The PDK used here is IHP SG13G2 with a modified .lib file: the timing, capacitance and power values were changed, while the .lef, .gds and wire RC files are unchanged. All results below are for the modified .lib, and differ from what the original PDK gives.

### config.mk
export PLATFORM = ihp-sg13g2
export DESIGN_NAME = watch_cu
export DESIGN_NICKNAME = d
export VERILOG_FILES = /design/src/rtl/watch_pkg.sv /design/src/rtl/watch_blink_timer.sv /design/src/rtl/watch_cu.sv
export SDC_FILE = /design/constraint.sdc
export NUM_CORES = 1
export LEC_CHECK = 0
export BUFFER_PORTS_ARGS = -buffer_cell sg13g2_buf_2
export CORE_ASPECT_RATIO = 1.1
export CORE_UTILIZATION = 50
export CTS_BUF_LIST = sg13g2_buf_8
export CTS_CLUSTER_DIAMETER = 50
export DETAILED_ROUTE_END_ITERATION = 6
export LIB_FILES = /design/modified/sg13g2_stdcell_typ_1p20V_25C.lib
export PLACE_DENSITY = 0.72
export SLEW_MARGIN = 15
export SYNTH_ARGS = -nofsm -noshare
export SYNTH_HDL_FRONTEND = slang
export SYNTH_SLANG_ARGS = --single-unit
### constraint.sdc
create_clock -name clk -period 4.4 [get_ports clk]
set_clock_uncertainty 0.15 [all_clocks]
set_input_delay 0.44 -clock clk [delete_from_list [all_inputs] [get_ports clk]]
set_output_delay 0.44 -clock clk [all_outputs]
set_load 0.005 [all_outputs]
### src/rtl/watch_pkg.sv
// Shared types and constants for the watch control unit and its blink timer.
package watch_pkg;

  // Top-level operating mode: counting normally, or editing the time.
  typedef enum logic {
    ST_RUN = 1'b0,
    ST_SET = 1'b1
  } state_t;

  localparam int NUM_DIGITS = 6;

  // Digit select indices, least significant digit first.
  localparam logic [2:0] SEL_SEC_1   = 3'd0;
  localparam logic [2:0] SEL_SEC_10  = 3'd1;
  localparam logic [2:0] SEL_MIN_1   = 3'd2;
  localparam logic [2:0] SEL_MIN_10  = 3'd3;
  localparam logic [2:0] SEL_HOUR_1  = 3'd4;
  localparam logic [2:0] SEL_HOUR_10 = 3'd5;

  // Default timing: 4 Hz blink toggle at 100 MHz, exit after 40 idle toggles.
  localparam int DEF_BLINK_CNT       = 25_000_000;
  localparam int DEF_TIMEOUT_TOGGLES = 40;

  // Move one digit towards the more-significant end, wrapping hour_10 -> sec_1.
  function automatic logic [2:0] sel_left(input logic [2:0] s);
    return (s == SEL_HOUR_10) ? SEL_SEC_1 : s + 3'd1;
  endfunction

  // Move one digit towards the less-significant end, wrapping sec_1 -> hour_10.
  function automatic logic [2:0] sel_right(input logic [2:0] s);
    return (s == SEL_SEC_1) ? SEL_HOUR_10 : s - 3'd1;
  endfunction

endpackage

### src/rtl/watch_blink_timer.sv
// Blink half-period counter, blink flag and idle toggle counter.
// Everything is held clear while disabled, so the flag reads 0 outside SET.
module watch_blink_timer
  import watch_pkg::*;
#(
  parameter int BLINK_CNT       = DEF_BLINK_CNT,
  parameter int TIMEOUT_TOGGLES = DEF_TIMEOUT_TOGGLES
) (
  input  logic clk,
  input  logic rst,
  input  logic enable,
  input  logic restart,
  output logic o_blink,
  output logic timeout
);

  localparam int CW = (BLINK_CNT > 1) ? $clog2(BLINK_CNT) : 1;
  localparam int TW = $clog2(TIMEOUT_TOGGLES + 2);
  localparam logic [CW-1:0] CNT_LAST = CW'(BLINK_CNT - 1);
  localparam logic [TW-1:0] TOG_LAST = TW'((TIMEOUT_TOGGLES > 0) ? TIMEOUT_TOGGLES - 1 : 0);

  logic [CW-1:0] r_cnt;
  logic [TW-1:0] r_toggles;
  logic          r_blink;
  logic          w_terminal;

  assign w_terminal = (r_cnt == CNT_LAST);

  // The terminal count that would produce the last allowed toggle is the
  // timeout itself; it is decoded combinationally so the FSM leaves SET on
  // exactly that edge.
  assign timeout = enable && w_terminal && (TIMEOUT_TOGGLES != 0) && (r_toggles == TOG_LAST);

  assign o_blink = r_blink;

  // Count half-periods, toggle the flag and tally toggles; clear on restart/exit.
  always_ff @(posedge clk or negedge rst) begin
    if (!rst) begin
      r_cnt     <= '0;
      r_toggles <= '0;
      r_blink   <= 1'b0;
    end else if (!enable || restart || timeout) begin
      r_cnt     <= '0;
      r_toggles <= '0;
      r_blink   <= 1'b0;
    end else if (w_terminal) begin
      r_cnt   <= '0;
      r_blink <= ~r_blink;
      if (TIMEOUT_TOGGLES != 0) begin
        r_toggles <= r_toggles + TW'(1);
      end
    end else begin
      r_cnt <= r_cnt + CW'(1);
    end
  end

endmodule

### src/rtl/watch_cu.sv
// Watch control unit: turns debounced button pulses into stop, digit
// select, up/down edit pulses and a blink flag for the display.
module watch_cu
  import watch_pkg::*;
#(
  parameter int BLINK_CNT       = DEF_BLINK_CNT,
  parameter int TIMEOUT_TOGGLES = DEF_TIMEOUT_TOGGLES
) (
  input  logic clk,
  input  logic rst,
  input  logic btn_mode,
  input  logic btn_left,
  input  logic btn_right,
  input  logic btn_up,
  input  logic btn_down,
  output logic sec_1,
  output logic sec_10,
  output logic min_1,
  output logic min_10,
  output logic hour_1,
  output logic hour_10,
  output logic stop,
  output logic up,
  output logic down,
  output logic o_blink
);

  state_t                r_state;
  state_t                w_state_next;
  logic [2:0]            r_sel;
  logic [2:0]            w_sel_next;
  logic                  w_up_next;
  logic                  w_down_next;
  logic                  w_restart;
  logic                  w_timeout;
  logic                  w_timer_en;
  logic [NUM_DIGITS-1:0] w_oh_next;
  logic [NUM_DIGITS-1:0] r_oh;
  logic                  r_stop;
  logic                  r_up;
  logic                  r_down;

  assign w_timer_en = (r_state == ST_SET);

  watch_blink_timer #(
    .BLINK_CNT      (BLINK_CNT),
    .TIMEOUT_TOGGLES(TIMEOUT_TOGGLES)
  ) u_blink_timer (
    .clk    (clk),
    .rst    (rst),
    .enable (w_timer_en),
    .restart(w_restart),
    .o_blink(o_blink),
    .timeout(w_timeout)
  );

  // State and select registers.
  always_ff @(posedge clk or negedge rst) begin
    if (!rst) begin
      r_state <= ST_RUN;
      r_sel   <= SEL_SEC_1;
    end else begin
      r_state <= w_state_next;
      r_sel   <= w_sel_next;
    end
  end

  // One action per cycle, by button priority; the timeout beats every button.
  always_comb begin
    w_state_next = r_state;
    w_sel_next   = r_sel;
    w_up_next    = 1'b0;
    w_down_next  = 1'b0;
    w_restart    = 1'b0;
    case (r_state)
      ST_RUN: begin
        if (btn_mode) begin
          w_state_next = ST_SET;
          w_sel_next   = SEL_SEC_1;
          w_restart    = 1'b1;
        end
      end
      ST_SET: begin
        if (w_timeout) begin
          w_state_next = ST_RUN;
        end else if (btn_mode) begin
          // Restart also clears the blink flag so it is 0 on the first RUN cycle.
          w_state_next = ST_RUN;
          w_restart    = 1'b1;
        end else if (btn_left) begin
          w_sel_next = sel_left(r_sel);
          w_restart  = 1'b1;
        end else if (btn_right) begin
          w_sel_next = sel_right(r_sel);
          w_restart  = 1'b1;
        end else if (btn_up) begin
          w_up_next = 1'b1;
          w_restart = 1'b1;
        end else if (btn_down) begin
          w_down_next = 1'b1;
          w_restart   = 1'b1;
        end
      end
      default: begin
        w_state_next = ST_RUN;
      end
    endcase
  end

  // One-hot digit decode from the next state, so selects and stop move together.
  genvar gi;
  generate
    for (gi = 0; gi < NUM_DIGITS; gi++) begin : g_oh
      assign w_oh_next[gi] = (w_state_next == ST_SET) && (w_sel_next == 3'(gi));
    end
  endgenerate

  // Registered outputs.
  always_ff @(posedge clk or negedge rst) begin
    if (!rst) begin
      r_oh   <= '0;
      r_stop <= 1'b0;
      r_up   <= 1'b0;
      r_down <= 1'b0;
    end else begin
      r_oh   <= w_oh_next;
      r_stop <= (w_state_next == ST_SET);
      r_up   <= w_up_next;
      r_down <= w_down_next;
    end
  end

  assign sec_1   = r_oh[SEL_SEC_1];
  assign sec_10  = r_oh[SEL_SEC_10];
  assign min_1   = r_oh[SEL_MIN_1];
  assign min_10  = r_oh[SEL_MIN_10];
  assign hour_1  = r_oh[SEL_HOUR_1];
  assign hour_10 = r_oh[SEL_HOUR_10];
  assign stop    = r_stop;
  assign up      = r_up;
  assign down    = r_down;

endmodule
### ihp-sg13g2_excerpts/config.mk
# Some lines of ihp-sg13g2/config.mk
# A value set with ?= is a default, which the design's own settings replace.
export DONT_USE_CELLS += \
sg13g2_lgcp_1 \
sg13g2_sighold \
sg13g2_slgcp_1 \
sg13g2_dfrbp_2
export CORE_MARGIN ?= 17.5
export PLACE_DENSITY ?= 0.65
export MIN_ROUTING_LAYER    ?= Metal2
export MAX_ROUTING_LAYER    ?= Metal5
### ihp-sg13g2_excerpts/tech.lef
# Some lines of ihp-sg13g2/lef/sg13g2_tech.lef
LAYER Metal1
  TYPE ROUTING ;
  DIRECTION HORIZONTAL ;
  PITCH 0.42 ;
  WIDTH 0.16 ;
END Metal1
LAYER Metal2
  TYPE ROUTING ;
  DIRECTION VERTICAL ;
  PITCH 0.48 ;
  WIDTH 0.20 ;
END Metal2
LAYER Metal3
  TYPE ROUTING ;
  DIRECTION HORIZONTAL ;
  PITCH 0.42 ;
  WIDTH 0.20 ;
END Metal3
LAYER Metal4
  TYPE ROUTING ;
  DIRECTION VERTICAL ;
  PITCH 0.48 ;
  WIDTH 0.20 ;
END Metal4
LAYER Metal5
  TYPE ROUTING ;
  DIRECTION HORIZONTAL ;
  PITCH 0.42 ;
  WIDTH 0.20 ;
END Metal5
# Some lines of ihp-sg13g2/lef/sg13g2_stdcell.lef
SITE CoreSite
  CLASS CORE ;
  SIZE 0.48 BY 3.78 ;
END CoreSite
### ihp-sg13g2_excerpts/setRC.tcl
# Some lines of ihp-sg13g2/setRC.tcl
# kohm/um and pF/um, for estimates until the routed wires are extracted.
set_layer_rc -layer Metal2 -resistance 2.53519E-03 -capacitance 1.69121E-04
set_layer_rc -layer Metal3 -resistance 1.54329E-03 -capacitance 1.82832E-04
set_layer_rc -layer Metal4 -resistance 6.31424E-04 -capacitance 1.66454E-04
set_layer_rc -layer Metal5 -resistance 6.84051E-04 -capacitance 8.57431E-05
set_wire_rc -signal -resistance 2.07259E-03 -capacitance 1.73072E-04
set_wire_rc -clock -resistance 2.48603E-03 -capacitance 1.44812E-04
### ihp-sg13g2_excerpts/modified/cells.lib
/* modified .lib (not the original values) */
/* Excerpt of the modified library that the flow read. It holds, for a selection of cell families,
   the type with the most instances after synthesis of run 1. It also covers part of the worst setup
   path after synthesis of run 1. Delay tables are given for some arcs of that path, cut to the rows
   and columns near its slews and loads. Of an arc's conditions, only those that set its delay on
   the path are kept. The other tables are samples, cut to their first index points. Other cells,
   attributes and tables are omitted. */
/* /design/modified/sg13g2_stdcell_typ_1p20V_25C.lib (modified) */
library (sg13g2_stdcell_typ_1p20V_25C) {
  delay_model : table_lookup;
  capacitive_load_unit (1,pf);
  leakage_power_unit : "1pW";
  time_unit : "1ns";
  voltage_unit : "1V";
  nom_voltage : 1.2;
  power_lut_template (POWER_7x7ds1) {
    variable_1 : input_transition_time;
    variable_2 : total_output_net_capacitance;
  }
  lu_table_template (TIMING_DELAY_7x7ds1) {
    variable_1 : input_net_transition;
    variable_2 : total_output_net_capacitance;
  }
  power_lut_template (passive_POWER_7x1ds1) {
    variable_1 : input_transition_time;
  }
  cell (sg13g2_a21o_1) {
    area : 12.7008;
    cell_leakage_power : 215.283;
    pin (X) {
      direction : "output";
      function : "((A1*A2)+B1)";
      timing () {
        related_pin : "A1";
        timing_sense : positive_unate;
        timing_type : combinational;
        cell_rise (TIMING_DELAY_7x7ds1) {
          index_1 ("0.0186, 0.0966");
          index_2 ("0.001, 0.0234, 0.039");
          values ( \
            "0.0710765, 0.133285, 0.172016", \
            "0.102646, 0.164964, 0.203677" \
          );
        }
      }
    }
    pin (A1) {
      direction : "input";
      capacitance : 0.00277193;
    }
    pin (A2) {
      direction : "input";
      capacitance : 0.00286349;
    }
    pin (B1) {
      direction : "input";
      capacitance : 0.00268426;
    }
  }
  cell (sg13g2_and2_1) {
    area : 9.072;
    cell_leakage_power : 118.345;
    pin (X) {
      direction : "output";
      function : "(A*B)";
    }
    pin (A) {
      direction : "input";
      capacitance : 0.00371214;
    }
    pin (B) {
      direction : "input";
      capacitance : 0.00370274;
    }
  }
  cell (sg13g2_and4_2) {
    area : 16.3296;
    pin (X) {
      direction : "output";
      function : "(A*B*C*D)";
      timing () {
        related_pin : "A";
        timing_sense : positive_unate;
        timing_type : combinational;
        cell_rise (TIMING_DELAY_7x7ds1) {
          index_1 ("0.0966, 0.174");
          index_2 ("0.001, 0.0468");
          values ( \
            "0.189906, 0.298607", \
            "0.220746, 0.33028" \
          );
        }
      }
    }
    pin (A) {
      direction : "input";
      capacitance : 0.00346556;
    }
    pin (B) {
      direction : "input";
      capacitance : 0.00363917;
    }
    pin (C) {
      direction : "input";
      capacitance : 0.00363597;
    }
    pin (D) {
      direction : "input";
      capacitance : 0.00364577;
    }
  }
  cell (sg13g2_buf_1) {
    area : 7.2576;
    cell_leakage_power : 77.2219;
    pin (X) {
      direction : "output";
      function : "A";
      timing () {
        related_pin : "A";
        timing_sense : positive_unate;
        timing_type : combinational;
        cell_rise (TIMING_DELAY_7x7ds1) {
          index_1 ("0.0186, 0.0966");
          index_2 ("0.001, 0.0234");
          values ( \
            "0.0318086, 0.0738016", \
            "0.0531036, 0.0955059" \
          );
        }
      }
    }
    pin (A) {
      direction : "input";
      capacitance : 0.00334982;
    }
  }
  cell (sg13g2_dfrbpq_1) {
    area : 48.9888;
    cell_leakage_power : 484.99;
    pin (Q) {
      direction : "output";
      function : "IQ";
      timing () {
        related_pin : "CLK";
        timing_sense : non_unate;
        timing_type : rising_edge;
        cell_rise (TIMING_DELAY_7x7ds1) {
          index_1 ("0.0186, 0.0966, 0.174");
          index_2 ("0.001, 0.0234");
          values ( \
            "0.182885, 0.259221", \
            "0.226843, 0.303851", \
            "0.256876, 0.333742" \
          );
        }
      }
    }
    pin (CLK) {
      direction : "input";
      capacitance : 0.00312974;
      internal_power () {
        rise_power (passive_POWER_7x1ds1) {
          index_1 ("0.0186, 0.0966, 0.174");
          values ( \
            "0.00729089, 0.00703593, 0.00705335" \
          );
        }
      }
    }
    pin (D) {
      direction : "input";
      capacitance : 0.00160417;
    }
    pin (RESET_B) {
      direction : "input";
      capacitance : 0.00574793;
    }
    ff (IQ,IQN) {
      clear : "RESET_B'";
      clocked_on : "CLK";
      next_state : "D";
    }
  }
  cell (sg13g2_inv_1) {
    area : 5.4432;
    cell_leakage_power : 87.5744;
    pin (Y) {
      direction : "output";
      function : "!(A)";
      timing () {
        related_pin : "A";
        timing_sense : negative_unate;
        timing_type : combinational;
        cell_rise (TIMING_DELAY_7x7ds1) {
          index_1 ("0.0186, 0.0966");
          index_2 ("0.001, 0.0234");
          values ( \
            "0.0205647, 0.0848969", \
            "0.0398334, 0.127379" \
          );
        }
      }
    }
    pin (A) {
      direction : "input";
      capacitance : 0.0029248;
    }
  }
  cell (sg13g2_mux2_1) {
    area : 18.144;
    cell_leakage_power : 224.168;
    pin (X) {
      direction : "output";
      function : "(!S*A0)+(S*A1)";
      timing () {
        related_pin : "A0";
        timing_sense : positive_unate;
        timing_type : combinational;
        cell_rise (TIMING_DELAY_7x7ds1) {
          index_1 ("0.0186, 0.0966");
          index_2 ("0.001, 0.0234");
          values ( \
            "0.068431, 0.1296", \
            "0.0991918, 0.160649" \
          );
        }
      }
    }
    pin (A0) {
      direction : "input";
      capacitance : 0.00314202;
    }
    pin (A1) {
      direction : "input";
      capacitance : 0.00325961;
    }
    pin (S) {
      direction : "input";
      capacitance : 0.00570685;
    }
  }
  cell (sg13g2_nand2_1) {
    area : 7.2576;
    cell_leakage_power : 69.0588;
    pin (Y) {
      direction : "output";
      function : "!(A*B)";
    }
    pin (A) {
      direction : "input";
      capacitance : 0.00294365;
    }
    pin (B) {
      direction : "input";
      capacitance : 0.00303768;
    }
  }
  cell (sg13g2_nand4_1) {
    area : 10.8864;
    pin (Y) {
      direction : "output";
      function : "!(A*B*C*D)";
      timing () {
        related_pin : "D";
        timing_sense : negative_unate;
        timing_type : combinational;
        cell_fall (TIMING_DELAY_7x7ds1) {
          index_1 ("0.0966, 0.174, 0.3294, 0.6408");
          index_2 ("0.001, 0.0234");
          values ( \
            "0.0990025, 0.263886", \
            "0.115115, 0.285227", \
            "0.138766, 0.322154", \
            "0.170747, 0.384363" \
          );
        }
      }
    }
    pin (A) {
      direction : "input";
      capacitance : 0.00292845;
    }
    pin (B) {
      direction : "input";
      capacitance : 0.00307055;
    }
    pin (C) {
      direction : "input";
      capacitance : 0.00308965;
    }
    pin (D) {
      direction : "input";
      capacitance : 0.00305933;
    }
  }
  cell (sg13g2_nor2_1) {
    area : 7.2576;
    cell_leakage_power : 121.068;
    pin (Y) {
      direction : "output";
      function : "!(A+B)";
      internal_power () {
        related_pin : "B";
        rise_power (POWER_7x7ds1) {
          index_1 ("0.0186, 0.0966");
          index_2 ("0.001, 0.0234");
          values ( \
            "0.00161027, 0.00191146", \
            "0.00155014, 0.00172886" \
          );
        }
      }
    }
    pin (A) {
      direction : "input";
      capacitance : 0.00319271;
    }
    pin (B) {
      direction : "input";
      capacitance : 0.00306501;
    }
  }
  cell (sg13g2_nor2_2) {
    area : 10.8864;
    pin (Y) {
      direction : "output";
      function : "!(A+B)";
      timing () {
        related_pin : "B";
        timing_sense : negative_unate;
        timing_type : combinational;
        cell_rise (TIMING_DELAY_7x7ds1) {
          index_1 ("0.0186, 0.0966");
          index_2 ("0.001, 0.0234");
          values ( \
            "0.028576, 0.0913718", \
            "0.0474581, 0.122583" \
          );
        }
      }
    }
    pin (A) {
      direction : "input";
      capacitance : 0.00609349;
    }
    pin (B) {
      direction : "input";
      capacitance : 0.00588454;
    }
  }
  cell (sg13g2_o21ai_1) {
    area : 9.072;
    cell_leakage_power : 87.3816;
    pin (Y) {
      direction : "output";
      function : "!((A1+A2)*B1)";
      timing () {
        related_pin : "A1";
        timing_sense : negative_unate;
        timing_type : combinational;
        cell_rise (TIMING_DELAY_7x7ds1) {
          index_1 ("0.0186, 0.0966, 0.174");
          index_2 ("0.001, 0.0234, 0.039");
          values ( \
            "0.0621626, 0.207973, 0.307815", \
            "0.0886739, 0.23811, 0.338215", \
            "0.105912, 0.263901, 0.364373" \
          );
        }
      }
    }
    pin (A1) {
      direction : "input";
      capacitance : 0.0034727;
    }
    pin (A2) {
      direction : "input";
      capacitance : 0.00344082;
    }
    pin (B1) {
      direction : "input";
      capacitance : 0.00330592;
    }
  }
  cell (sg13g2_or2_1) {
    area : 9.072;
    cell_leakage_power : 111.448;
    pin (X) {
      direction : "output";
      function : "(A+B)";
      timing () {
        related_pin : "A";
        timing_sense : positive_unate;
        timing_type : combinational;
        cell_rise (TIMING_DELAY_7x7ds1) {
          index_1 ("0.0186, 0.0966, 0.174");
          index_2 ("0.001, 0.0234, 0.039");
          values ( \
            "0.037202, 0.0807451, 0.109411", \
            "0.0617301, 0.105618, 0.134319", \
            "0.077548, 0.12201, 0.150684" \
          );
        }
      }
    }
    pin (A) {
      direction : "input";
      capacitance : 0.00318469;
    }
    pin (B) {
      direction : "input";
      capacitance : 0.00296328;
    }
  }
  cell (sg13g2_xor2_1) {
    area : 14.5152;
    cell_leakage_power : 216.236;
    pin (X) {
      direction : "output";
      function : "(A^B)";
      timing () {
        related_pin : "B";
        timing_sense : positive_unate;
        timing_type : combinational;
        when : "!A";
        cell_fall (TIMING_DELAY_7x7ds1) {
          index_1 ("0.0966, 0.174");
          index_2 ("0.001, 0.0234");
          values ( \
            "0.125639, 0.195478", \
            "0.149445, 0.221041" \
          );
        }
      }
      internal_power () {
        related_pin : "B";
        rise_power (POWER_7x7ds1) {
          index_1 ("0.0186, 0.0966");
          index_2 ("0.001, 0.0234, 0.039");
          values ( \
            "0.00853478, 0.00803189, 0.0077719", \
            "0.00769779, 0.00763111, 0.00746313" \
          );
        }
      }
    }
    pin (A) {
      direction : "input";
      capacitance : 0.00764121;
    }
    pin (B) {
      direction : "input";
      capacitance : 0.00683036;
    }
  }
}
The following results are with the modified .lib, not the original.
---- The excerpt's cells in the synthesized netlist of run 1 ----
cells by type
  library cell      count  area of all instances (µm²)
  dfrbpq_1          44     2155.5
  nor2_1            40     290.3
  xor2_1            23     333.8
  nand2_1           20     145.2
  nand4_1           10     108.9
  inv_1             8      43.5
  and2_1            7      63.5
  buf_1             4      29.0
  o21ai_1           3      27.2
  a21o_1            2      25.4
  or2_1             2      18.1
  mux2_1            1      18.1
  and4_2            1      16.3
  nor2_2            1      10.9
  other types (13)  60     673.1
  all cells         226    3959.0

---- Cell delays on the worst setup path before layout of run 1 ----
OpenSTA, ideal clock, no wires.
launch
  path kind ............................... reg2reg
  clock arrival at the launching flip-flop .. 0.0000 ns
arc by arc
  library cell  arc       transitions   input slew (ns)  output load (pF)  cell delay (ns)  arrival at the output (ns)
  dfrbpq_1      CLK -> Q  rise -> rise  0.0000           0.0201            0.2374           0.2374
  and4_2        A -> X    rise -> rise  0.1058           0.0169            0.2314           0.4687
  nand4_1       C -> Y    rise -> fall  0.0760           0.0190            0.2221           0.6908
  nor4_2        C -> Y    fall -> rise  0.2196           0.0258            0.2730           0.9638
  nand4_1       D -> Y    rise -> fall  0.2632           0.0067            0.1741           1.1379
  xor2_1        B -> X    fall -> fall  0.1136           0.0057            0.1457           1.2836
  nor2_2        B -> Y    fall -> rise  0.0776           0.0016            0.0448           1.3284
end of the path
  arrival ................................. 1.3284 ns
  required time ........................... 4.1094 ns
  setup slack ............................. 2.7811 ns

The following results are with the modified .lib, not the original.
==> flow_summary.json, run 1 <==
{
  "numCtsBuffers": 9,
  "r2r-end": "u_blink_timer.r_cnt[24]$_DFF_PN0_",
  "synth.distinct_cells": 27,
  "clock_path_buffers": 2,
  "die_w_um": 120,
  "p_switching_uw": 156,
  "io_pins": 17,
  "overflow": 0,
  "synth_nets": 233,
  "drive_above_1_share_pct": 10.6,
  "fin_cells": 263,
  "remaining_drc_errors": 0,
  "ys_warn_count": 1,
  "drt-pass1-iter-count": 4,
  "leakage_uw": 0.294,
  "hold_buffers": 0,
  "gp_congestion": 0.475,
  "cp_max_fo": 7,
  "fill_cells": 401,
  "hold_class": "reg -> reg",
  "end_kind": "flip-flop",
  "synth.cell_area_um2": 3960,
  "vias": 1564,
  "whs_endpoint": "u_blink_timer.r_cnt[0]$_DFF_PN0_",
  "die_area_um2": 15400,
  "final.setup.tns_ns": 0,
  "track_usage_pct": 5.46,
  "drt_iter0_markers": 76,
  "clock_latency_ns": 0.12,
  "cp.required_ns": 4.23,
  "syn_inst": 226,
  "rsz0062_at_grt": "false",
  "worstPathArrival_ns": 1.63,
  "ir_drop_mv": 1.38,
  "path_clk_slew_ns": 0.02,
  "syn2layout_area_growth_pct": 11.0,
  "numPlacedInstances": 250,
  "hold_depth": 1,
  "fp-row-count": 24,
  "pwr-share-clk_pct": 37.0,
  "period_share_pct": 41.0,
  "ff2ff_path_depth": 6,
  "combPwrFrac_pct": 8.0,
  "swShare_pct": 23.0,
  "dieHeight_um": 128,
  "via_per_inst": 5.95,
  "grt_pass1_wl_mm": 9.09,
  "ctsHtreeMaxLevel": 3,
  "slew_viol_final": 0,
  "tritoncts": "built",
  "routed_wl_mm": 5.53,
  "postCtsSetupBuffers": 0,
  "post_drt_wl_per_cell_um": 21.0,
  "ys_seq_elements": 44,
  "r2r_slack_ns": 2.60,
  "final-seq-area_um2": 2160,
  "clock-sinks": 44,
  "seqPwrFrac_pct": 55.0,
  "cts-resized-gates": 0,
  "diodes": 0,
  "taps": 0,
  "slew_headroom_pct": 87.0,
  "ant_nets": 0,
  "synth.avg_cell_area_um2": 17.5,
  "hold_violations": 0,
  "grt_pass1_vias": 1597,
  "final_common_cell": "dfrbpq_1",
  "power.internal_uw": 523,
  "coreArea_um2": 7660,
  "fin_nets": 268,
  "status": "completed",
  "grt_max_degree": 9,
  "worstMarginPinSlew_ns": 0.325,
  "cts_root_buf": "buf_8",
  "start_util_pct": 51.7,
  "synth_top_cell_area_share_pct": 54.4,
  "io_buffers": 16,
  "detailed_place_hpwl_mm": 4.13,
  "setup_viol": 0,
  "multi_input_area_um2": 1730,
  "critical_path_class": "reg -> reg",
  "pwr_density_cell_nw_per_um2": 155,
  "drv_cap": 0,
  "r2r_start": "u_blink_timer.r_cnt[0]$_DFF_PN0_",
  "final_cell_mix": "44 x dfrbpq_1, 40 x nor2_1, 23 x xor2_1",
  "fanout_violations": 0,
  "grt_antenna_before_repair": 0,
  "min-delay-start": "u_blink_timer.r_cnt[0]$_DFF_PN0_",
  "yosys-top-cells-area": "dfrbpq_1 54%, xor2_1 8.4%, nor2_1 7.3%, xnor2_1 4.0%, nand2_1 3.7%",
  "crit_path_start_kind": "flip-flop",
  "fin_crit_ns": 1.80,
  "synth-seq-area-share_pct": 54.4,
  "fmax_ghz": 0.555,
  "synth_top_area_cell": "dfrbpq_1"
}
[synth_stat cells (all sizes together)]
cell    instances
a21o            2
a21oi           2
a221oi          1
and2            7
and3            1
and4            5
buf             4
dfrbpq         44
inv             8
mux2            1
nand2          20
nand2b          8
nand3          12
nand3b          3
nand4          10
nor2           41
nor2b           6
nor3            4
nor4            7
o21ai           3
or2             2
or3             1
xnor2          11
xor2           23
[power groups by stage]
stage | clock network [µW] | logic [µW] | registers, µW
after floorplan | 0 | 30.4 | 378
after global placement | 0 | 54.0 | 375
after detailed placement | 0 | 54.1 | 376
after CTS | 259 | 54.7 | 374
after global routing | 275 | 60.5 | 374
final | 251 | 54.5 | 374
[state kept, by name, summed over array words and instances, names as in the netlist]
| signal | cells |
|---|---|
| u_blink_timer.o_blink | 1 |
| r_oh | 6 |
| u_blink_timer.r_toggles | 6 |
| r_sel | 3 |
| up | 1 |
| stop | 1 |
| u_blink_timer.r_cnt | 25 |
| down | 1 |
[cell families (layout without fill, tap and decap cells)]
| family | after synthesis | count (layout) | share of synthesized area, % |
|---|---|---|---|
| muxes | 1 | 1 | 0.458 |
| and+or+nand+nor | 127 | 127 | 28.6 |
| DFF | 44 | 44 | 54.4 |
| buffers and inverters | 12 | 49 | 1.83 |
| AOI/OAI and AO/OA | 8 | 8 | 2.15 |
| xor gates and xnor gates | 34 | 34 | 12.5 |
[worst max-delay path by stage]
| stage | slack, ns | to | depth (start not counted) | start |
|---|---|---|---|---|
| 2_1_floorplan | 2.78 | u_blink_timer.r_cnt[24]$_DFF_PN0_ | 6 | u_blink_timer.r_cnt[0]$_DFF_PN0_ |
| 3_3_place_gp | 2.62 | u_blink_timer.r_cnt[24]$_DFF_PN0_ | 6 | u_blink_timer.r_cnt[0]$_DFF_PN0_ |
| 3_5_place_dp | 2.62 | u_blink_timer.r_cnt[24]$_DFF_PN0_ | 6 | u_blink_timer.r_cnt[0]$_DFF_PN0_ |
| 4_1_cts | 2.61 | u_blink_timer.r_cnt[24]$_DFF_PN0_ | 6 | u_blink_timer.r_cnt[0]$_DFF_PN0_ |
| 5_1_grt | 2.44 | u_blink_timer.r_cnt[24]$_DFF_PN0_ | 6 | u_blink_timer.r_cnt[0]$_DFF_PN0_ |
| 6_report | 2.60 | u_blink_timer.r_cnt[24]$_DFF_PN0_ | 6 | u_blink_timer.r_cnt[0]$_DFF_PN0_ |
[metrics by stage]
step	instance area (µm²)	setup WS, ns	power, µW	hold slack, ns	utilization [%]
5_1_grt	4400	2.44	710	0.238	57.4
4_1_cts	4400	2.61	688	0.214	57.4
6_report	4400	2.60	680	0.214	57.4
2_1_floorplan	3960	2.78	409	0.185	-
3_5_place_dp	4160	2.62	430	0.208	54.3
3_3_place_gp	4160	2.62	429	0.200	54.3
[final cells by class]
class | count | area share, %
inverters | 8 | 0.991
multi-input cells | 170 | 39.4
clock buffers | 9 | 4.83
repair buffers | 28 | 5.28
flip-flops and latches | 44 | 49.0
clock inverters | 4 | 0.495
[per-layer routing]
metal / part of all wire, % / wire [µm] / global-route usage [%]
Metal5: 0 / 0 / 0
Metal4: 1.7 / 93 / 0
Metal3: 43 / 2400 / 8.70
Metal2: 55 / 3040 / 13.7
[critical path, stage by stage (launching register included)]
cell and delay [ns]:
dfrbpq_1 0.26, and4_2 0.25, nand4_1 0.26, nor4_2 0.34
nand4_1 0.19, xor2_1 0.15, nor2_2 0.05
Power figures use the tool's default switching activity.
==> inputs of run 2 (changes only) <==
- clock period: 4.4 -> 1.8 ns (I/O delays scaled with it)
The following results are with the modified .lib, not the original.
==> run 2 against run 1 <==
  * Sequential share of layout area down 0.42 points
  * Sequential power up 140%
  * Power grew 150%
  * Hold slack got worse by 0.18 ns
  * Combinational power is 140% higher
  * Clock-buffer cell count is the same
  * Worst setup slack got worse by 2.4 ns
  * Register-to-register slack got worse by 2.4 ns
  * Flip-flop and latch count did not move
==> flow_summary.json, run 2 (synthesis results as in run 1) <==
{
  "grt_antenna_before_repair": 0,
  "grt_pass1_wl_mm": 9.57,
  "diodes": 0,
  "end_kind": "flip-flop",
  "routed_wl_mm": 5.68,
  "period_share_pct": 90.1,
  "leakage_uw": 0.284,
  "coreArea_um2": 7660,
  "cp_max_fo": 6,
  "busiest_layer": "Metal2",
  "taps": 0,
  "fin_crit_ns": 1.62,
  "final_cell_mix": "44 x dfrbpq_1, 40 x nor2_1, 23 x xor2_1",
  "worstMarginPinSlew_ns": 0.306,
  "fp-row-count": 24,
  "cts_root_buf": "buf_8",
  "clock_path_buffers": 2,
  "combPwrFrac_pct": 8.0,
  "fmax_ghz": 0.617,
  "clock_latency_ns": 0.12,
  "pwr_density_cell_nw_per_um2": 376,
  "drv_cap": 0,
  "grt_pass1_vias": 1642,
  "seqPwrFrac_pct": 54.8,
  "numPlacedInstances": 255,
  "ctsHtreeMaxLevel": 3,
  "crit_path_start_kind": "flip-flop",
  "gp_congestion": 0.472,
  "status": "completed",
  "drive_above_1_share_pct": 10.8,
  "clock-sinks": 44,
  "tritoncts": "built",
  "remaining_drc_errors": 0,
  "largest_registers": "u_blink_timer.r_cnt: 25 flops, r_oh: 6 flops, u_blink_timer.r_toggles: 6 flops",
  "fin_cells": 268,
  "slew_viol_final": 0,
  "via_per_inst": 5.78,
  "grt_max_degree": 9,
  "start_util_pct": 51.7,
  "p_switching_uw": 386,
  "io_pins": 17,
  "overflow": 0,
  "vias": 1548,
  "numCtsBuffers": 9,
  "swShare_pct": 23.2,
  "final.setup.tns_ns": 0,
  "final_common_cell": "dfrbpq_1",
  "grtUsagemetal3_pct": 8.30,
  "fin_nets": 273,
  "setup_viol": 0,
  "die_area_um2": 15400,
  "die_w_um": 120,
  "hold_class": "in -> reg",
  "cp.required_ns": 1.62,
  "largest_reg_flops": 25,
  "hold_buffers": 0,
  "track_usage_pct": 5.77,
  "critical_path_class": "reg -> reg",
  "grt_use_metal4_pct": 0,
  "rsz0062_at_grt": "false",
  "ant_nets": 0,
  "worstPathArrival_ns": 1.45,
  "ir_drop_mv": 2.73,
  "hold_violations": 0,
  "drt_iter0_markers": 69,
  "syn2layout_area_growth_pct": 12.0,
  "io_buffers": 16,
  "detailed_place_hpwl_mm": 4.20,
  "drt-pass1-iter-count": 4,
  "power.internal_uw": 1280,
  "path_clk_slew_ns": 0.02,
  "regMostFlops": "u_blink_timer.r_cnt",
  "pwr-share-clk_pct": 37.2,
  "slew_headroom_pct": 87.8,
  "fanout_violations": 0,
  "use_metal2_pct": 15.7,
  "cts-resized-gates": 0,
  "post_drt_wl_per_cell_um": 21.2,
  "dieHeight_um": 128,
  "postCtsSetupBuffers": 0
}
-- run 2: cell count changes in the layout (fill, tap and decap cells not counted) --
cell / previous run / this run
buf_1: 12 / 16
buf_2: 16 / 17
-- run 2: stage by stage --
stage	util (%)	power, µW	setup slack, ns	hold slack (ns)	area, µm²
4_1_cts	57.9	1680	0.166	0.0286	4430
5_1_grt	57.9	1740	0.0230	0.0256	4430
6_report	57.9	1670	0.178	0.0346	4430
3_3_place_gp	54.8	1050	0.223	0.160	4200
3_5_place_dp	54.8	1050	0.174	0.156	4200
2_1_floorplan	-	999	0.181	0.0961	3960
-- run 2: path summary, 6_finish.rpt --
| path | cells after the start | slack [ns] | start | endpoint |
|---|---|---|---|---|
| min in group asynchronous | 1 | 0.14 | rst | u_blink_timer.r_cnt[15]$_DFF_PN0_ |
| worst min-delay path | 2 | 0.03 | btn_up | down$_DFF_PN0_ |
| worst min register to register | 1 | 0.22 | u_blink_timer.r_cnt[0]$_DFF_PN0_ | u_blink_timer.r_cnt[0]$_DFF_PN0_ |
| worst max register to register | 7 | 0.18 | u_blink_timer.r_cnt[0]$_DFF_PN0_ | u_blink_timer.r_toggles[3]$_DFFE_PN0P_ |
| worst max-delay path | 7 | 0.18 | u_blink_timer.r_cnt[0]$_DFF_PN0_ | u_blink_timer.r_toggles[3]$_DFFE_PN0P_ |
| max in group asynchronous | 4 | 0.94 | rst | u_blink_timer.r_toggles[3]$_DFFE_PN0P_ |
-- run 2: final cells by class --
class	instances	area, µm²
sequential	44	2160
clock buffer	9	212
inverter	8	43.5
timing repair buffer	33	270
fill	422	3230
clock inverter	4	21.8
multi-input combinational	170	1730
-- run 2: routing by layer --
layer	wire length, µm	vias to the layer above
Metal5	0	-
Metal4	78	0
Metal3	2330	14
Metal2	3270	661
Metal1	-	873
-- run 2: critical path: stages, from the launching register on --
cell	delay, ns
dfrbpq_1	0.26
and4_2	0.25
and3_1	0.17
and4_1	0.23
buf_1	0.11
nand3_1	0.11
xor2_1	0.13
nor2_1	0.06
-- run 2: power groups by stage --
| stage | registers [µW] | clock network [µW] | logic [µW] |
|---|---|---|---|
| after floorplan | 924 | 0 | 74.4 |
| after global placement | 918 | 0 | 132 |
| after detailed placement | 919 | 0 | 133 |
| after CTS | 913 | 634 | 134 |
| after global routing | 915 | 679 | 148 |
| final | 913 | 619 | 133 |
==> inputs of run 3 (changes only) <==
- CTS_BUF_LIST: sg13g2_buf_8 -> not set
The following results are with the modified .lib, not the original.
==> run 3 against run 2 <==
  * Sequential power is essentially flat
  * Final area fell by 1.3%
  * Register-to-register slack about the same
  * Critical endpoint unchanged
  * Largest cell class unchanged
==> flow_summary.json, run 3 (synthesis results as in run 1) <==
{
  "fin_crit_ns": 1.62,
  "regMostFlops": "u_blink_timer.r_cnt",
  "p_switching_uw": 338,
  "grt_pass1_wl_mm": 9.50,
  "io_pins": 17,
  "clock_path_buffers": 2,
  "start_util_pct": 51.7,
  "leakage_uw": 0.287,
  "drive_above_1_share_pct": 10.8,
  "swShare_pct": 23.0,
  "path_clk_slew_ns": 0.03,
  "taps": 0,
  "grt_pass1_vias": 1665,
  "overflow": 0,
  "fmax_ghz": 0.617,
  "pwr_density_cell_nw_per_um2": 336,
  "track_usage_pct": 5.68,
  "pwr-share-clk_pct": 29.0,
  "slew_headroom_pct": 87.9,
  "via_per_inst": 5.68,
  "routed_wl_mm": 5.61,
  "status": "completed",
  "io_buffers": 16,
  "worstMarginPinSlew_ns": 0.304,
  "cp.required_ns": 1.66,
  "rsz0062_at_grt": "false",
  "worst_slack_ns": 0.178,
  "fill_cells": 429,
  "syn2layout_area_growth_pct": 10.5,
  "seqPwrFrac_pct": 61.9,
  "ant_nets": 0,
  "fanout_violations": 0,
  "dieHeight_um": 128,
  "setup_viol": 0,
  "die_w_um": 120,
  "gp_congestion": 0.472,
  "vias": 1529,
  "ctsHtreeMaxLevel": 3,
  "drv_cap": 0,
  "clock_latency_ns": 0.15,
  "drt-pass1-iter-count": 4,
  "slew_viol_final": 0,
  "final_common_cell": "dfrbpq_1",
  "combPwrFrac_pct": 9.1,
  "die_area_um2": 15400,
  "cp_max_fo": 6,
  "fin_nets": 274,
  "multi_input_area_um2": 1730,
  "final-seq-area_um2": 2160,
  "dp_worst_setup_slack_ns": 0.174,
  "grt_max_degree": 9,
  "largest_reg_flops": 25,
  "hold_slack_ns": 0.0511,
  "numCtsBuffers": 9,
  "ir_drop_mv": 2.05,
  "period_share_pct": 90.1,
  "power.internal_uw": 1130,
  "remaining_drc_errors": 0,
  "final.setup.tns_ns": 0,
  "detailed_place_hpwl_mm": 4.20,
  "clock-sinks": 44,
  "crit_path_start_kind": "flip-flop",
  "final_cell_mix": "44 x dfrbpq_1, 40 x nor2_1, 23 x xor2_1",
  "grt_antenna_before_repair": 0,
  "hold_class": "in -> reg",
  "largest_registers": "u_blink_timer.r_cnt: 25 flops, r_oh: 6 flops, u_blink_timer.r_toggles: 6 flops",
  "cts_root_buf": "buf_4",
  "worstPathArrival_ns": 1.48,
  "coreArea_um2": 7660,
  "end_kind": "flip-flop",
  "tritoncts": "built",
  "fp-row-count": 24,
  "post_drt_wl_per_cell_um": 20.8,
  "hold_violations": 0,
  "critical_path_class": "reg -> reg",
  "cts-resized-gates": 0,
  "drt_iter0_markers": 63,
  "diodes": 0
}
run 3: cell count changes in the layout (fill, tap and decap cells not counted), sizes merged:
cell         previous run  this run
buf                    42        46
inv                    12         8
dlygate4sd3             0         1
run 3: timing repair:
| item | CTS | global route |
|---|---|---|
| setup buffers | 0 | 0 |
| endpoints found under the hold margin | 1 | 0 |
| hold buffers | 1 | 0 |
run 3: per-stage QoR:
stage | std cells | total power [µW] | utilization [%] | area [µm²]
final | 269 | 1470 | 57.1 | 4380
after global routing | 269 | 1550 | 57.1 | 4380
after CTS | 269 | 1490 | 57.1 | 4380
after detailed placement | 255 | 1050 | 54.8 | 4200
after global placement | 255 | 1050 | 54.8 | 4200
after floorplan | 226 | 999 | - | 3960
run 3: final timing paths:
check / start / to / slack (ns) / depth (start not counted)
max: u_blink_timer.r_cnt[0]$_DFF_PN0_ / u_blink_timer.r_toggles[3]$_DFFE_PN0P_ / 0.18 / 7
min: btn_down / down$_DFF_PN0_ / 0.05 / 3
max reg2reg: u_blink_timer.r_cnt[0]$_DFF_PN0_ / u_blink_timer.r_toggles[3]$_DFFE_PN0P_ / 0.18 / 7
min reg2reg: u_blink_timer.r_cnt[0]$_DFF_PN0_ / u_blink_timer.r_cnt[0]$_DFF_PN0_ / 0.22 / 1
max in group asynchronous: rst / u_blink_timer.r_cnt[8]$_DFF_PN0_ / 0.97 / 4
min in group asynchronous: rst / u_blink_timer.r_toggles[5]$_DFFE_PN0P_ / 0.10 / 1
run 3: layout make-up:
| type | instances | share of cell area [%] |
|---|---|---|
| clock buffers | 13 | 3.65 |
| inverters | 8 | 0.995 |
| multi-input cells | 170 | 39.6 |
| flip-flops and latches | 44 | 49.3 |
| repair buffers | 34 | 6.55 |
run 3: routing by layer:
layer   part of all wire [%]  global-route usage (%)  wire, µm
Metal5                     0                       0         0
Metal3                    41                    8.56      2310
Metal4                  0.84                       0        47
Metal2                    58                    15.0      3250
run 3: worst max-delay path, cell delays in order (launching register included):
cell	delay (ns)
dfrbpq_1	0.27
and4_2	0.25
and3_1	0.17
and4_1	0.23
buf_1	0.11
nand3_1	0.11
xor2_1	0.13
nor2_1	0.06
run 3: power groups by stage:
stage	combinational (µW)	sequential (µW)	clock [µW]
after CTS	135	911	443
after floorplan	74.4	924	0
after global placement	132	918	0
after global routing	150	912	485
after detailed placement	133	919	0
final	134	911	426
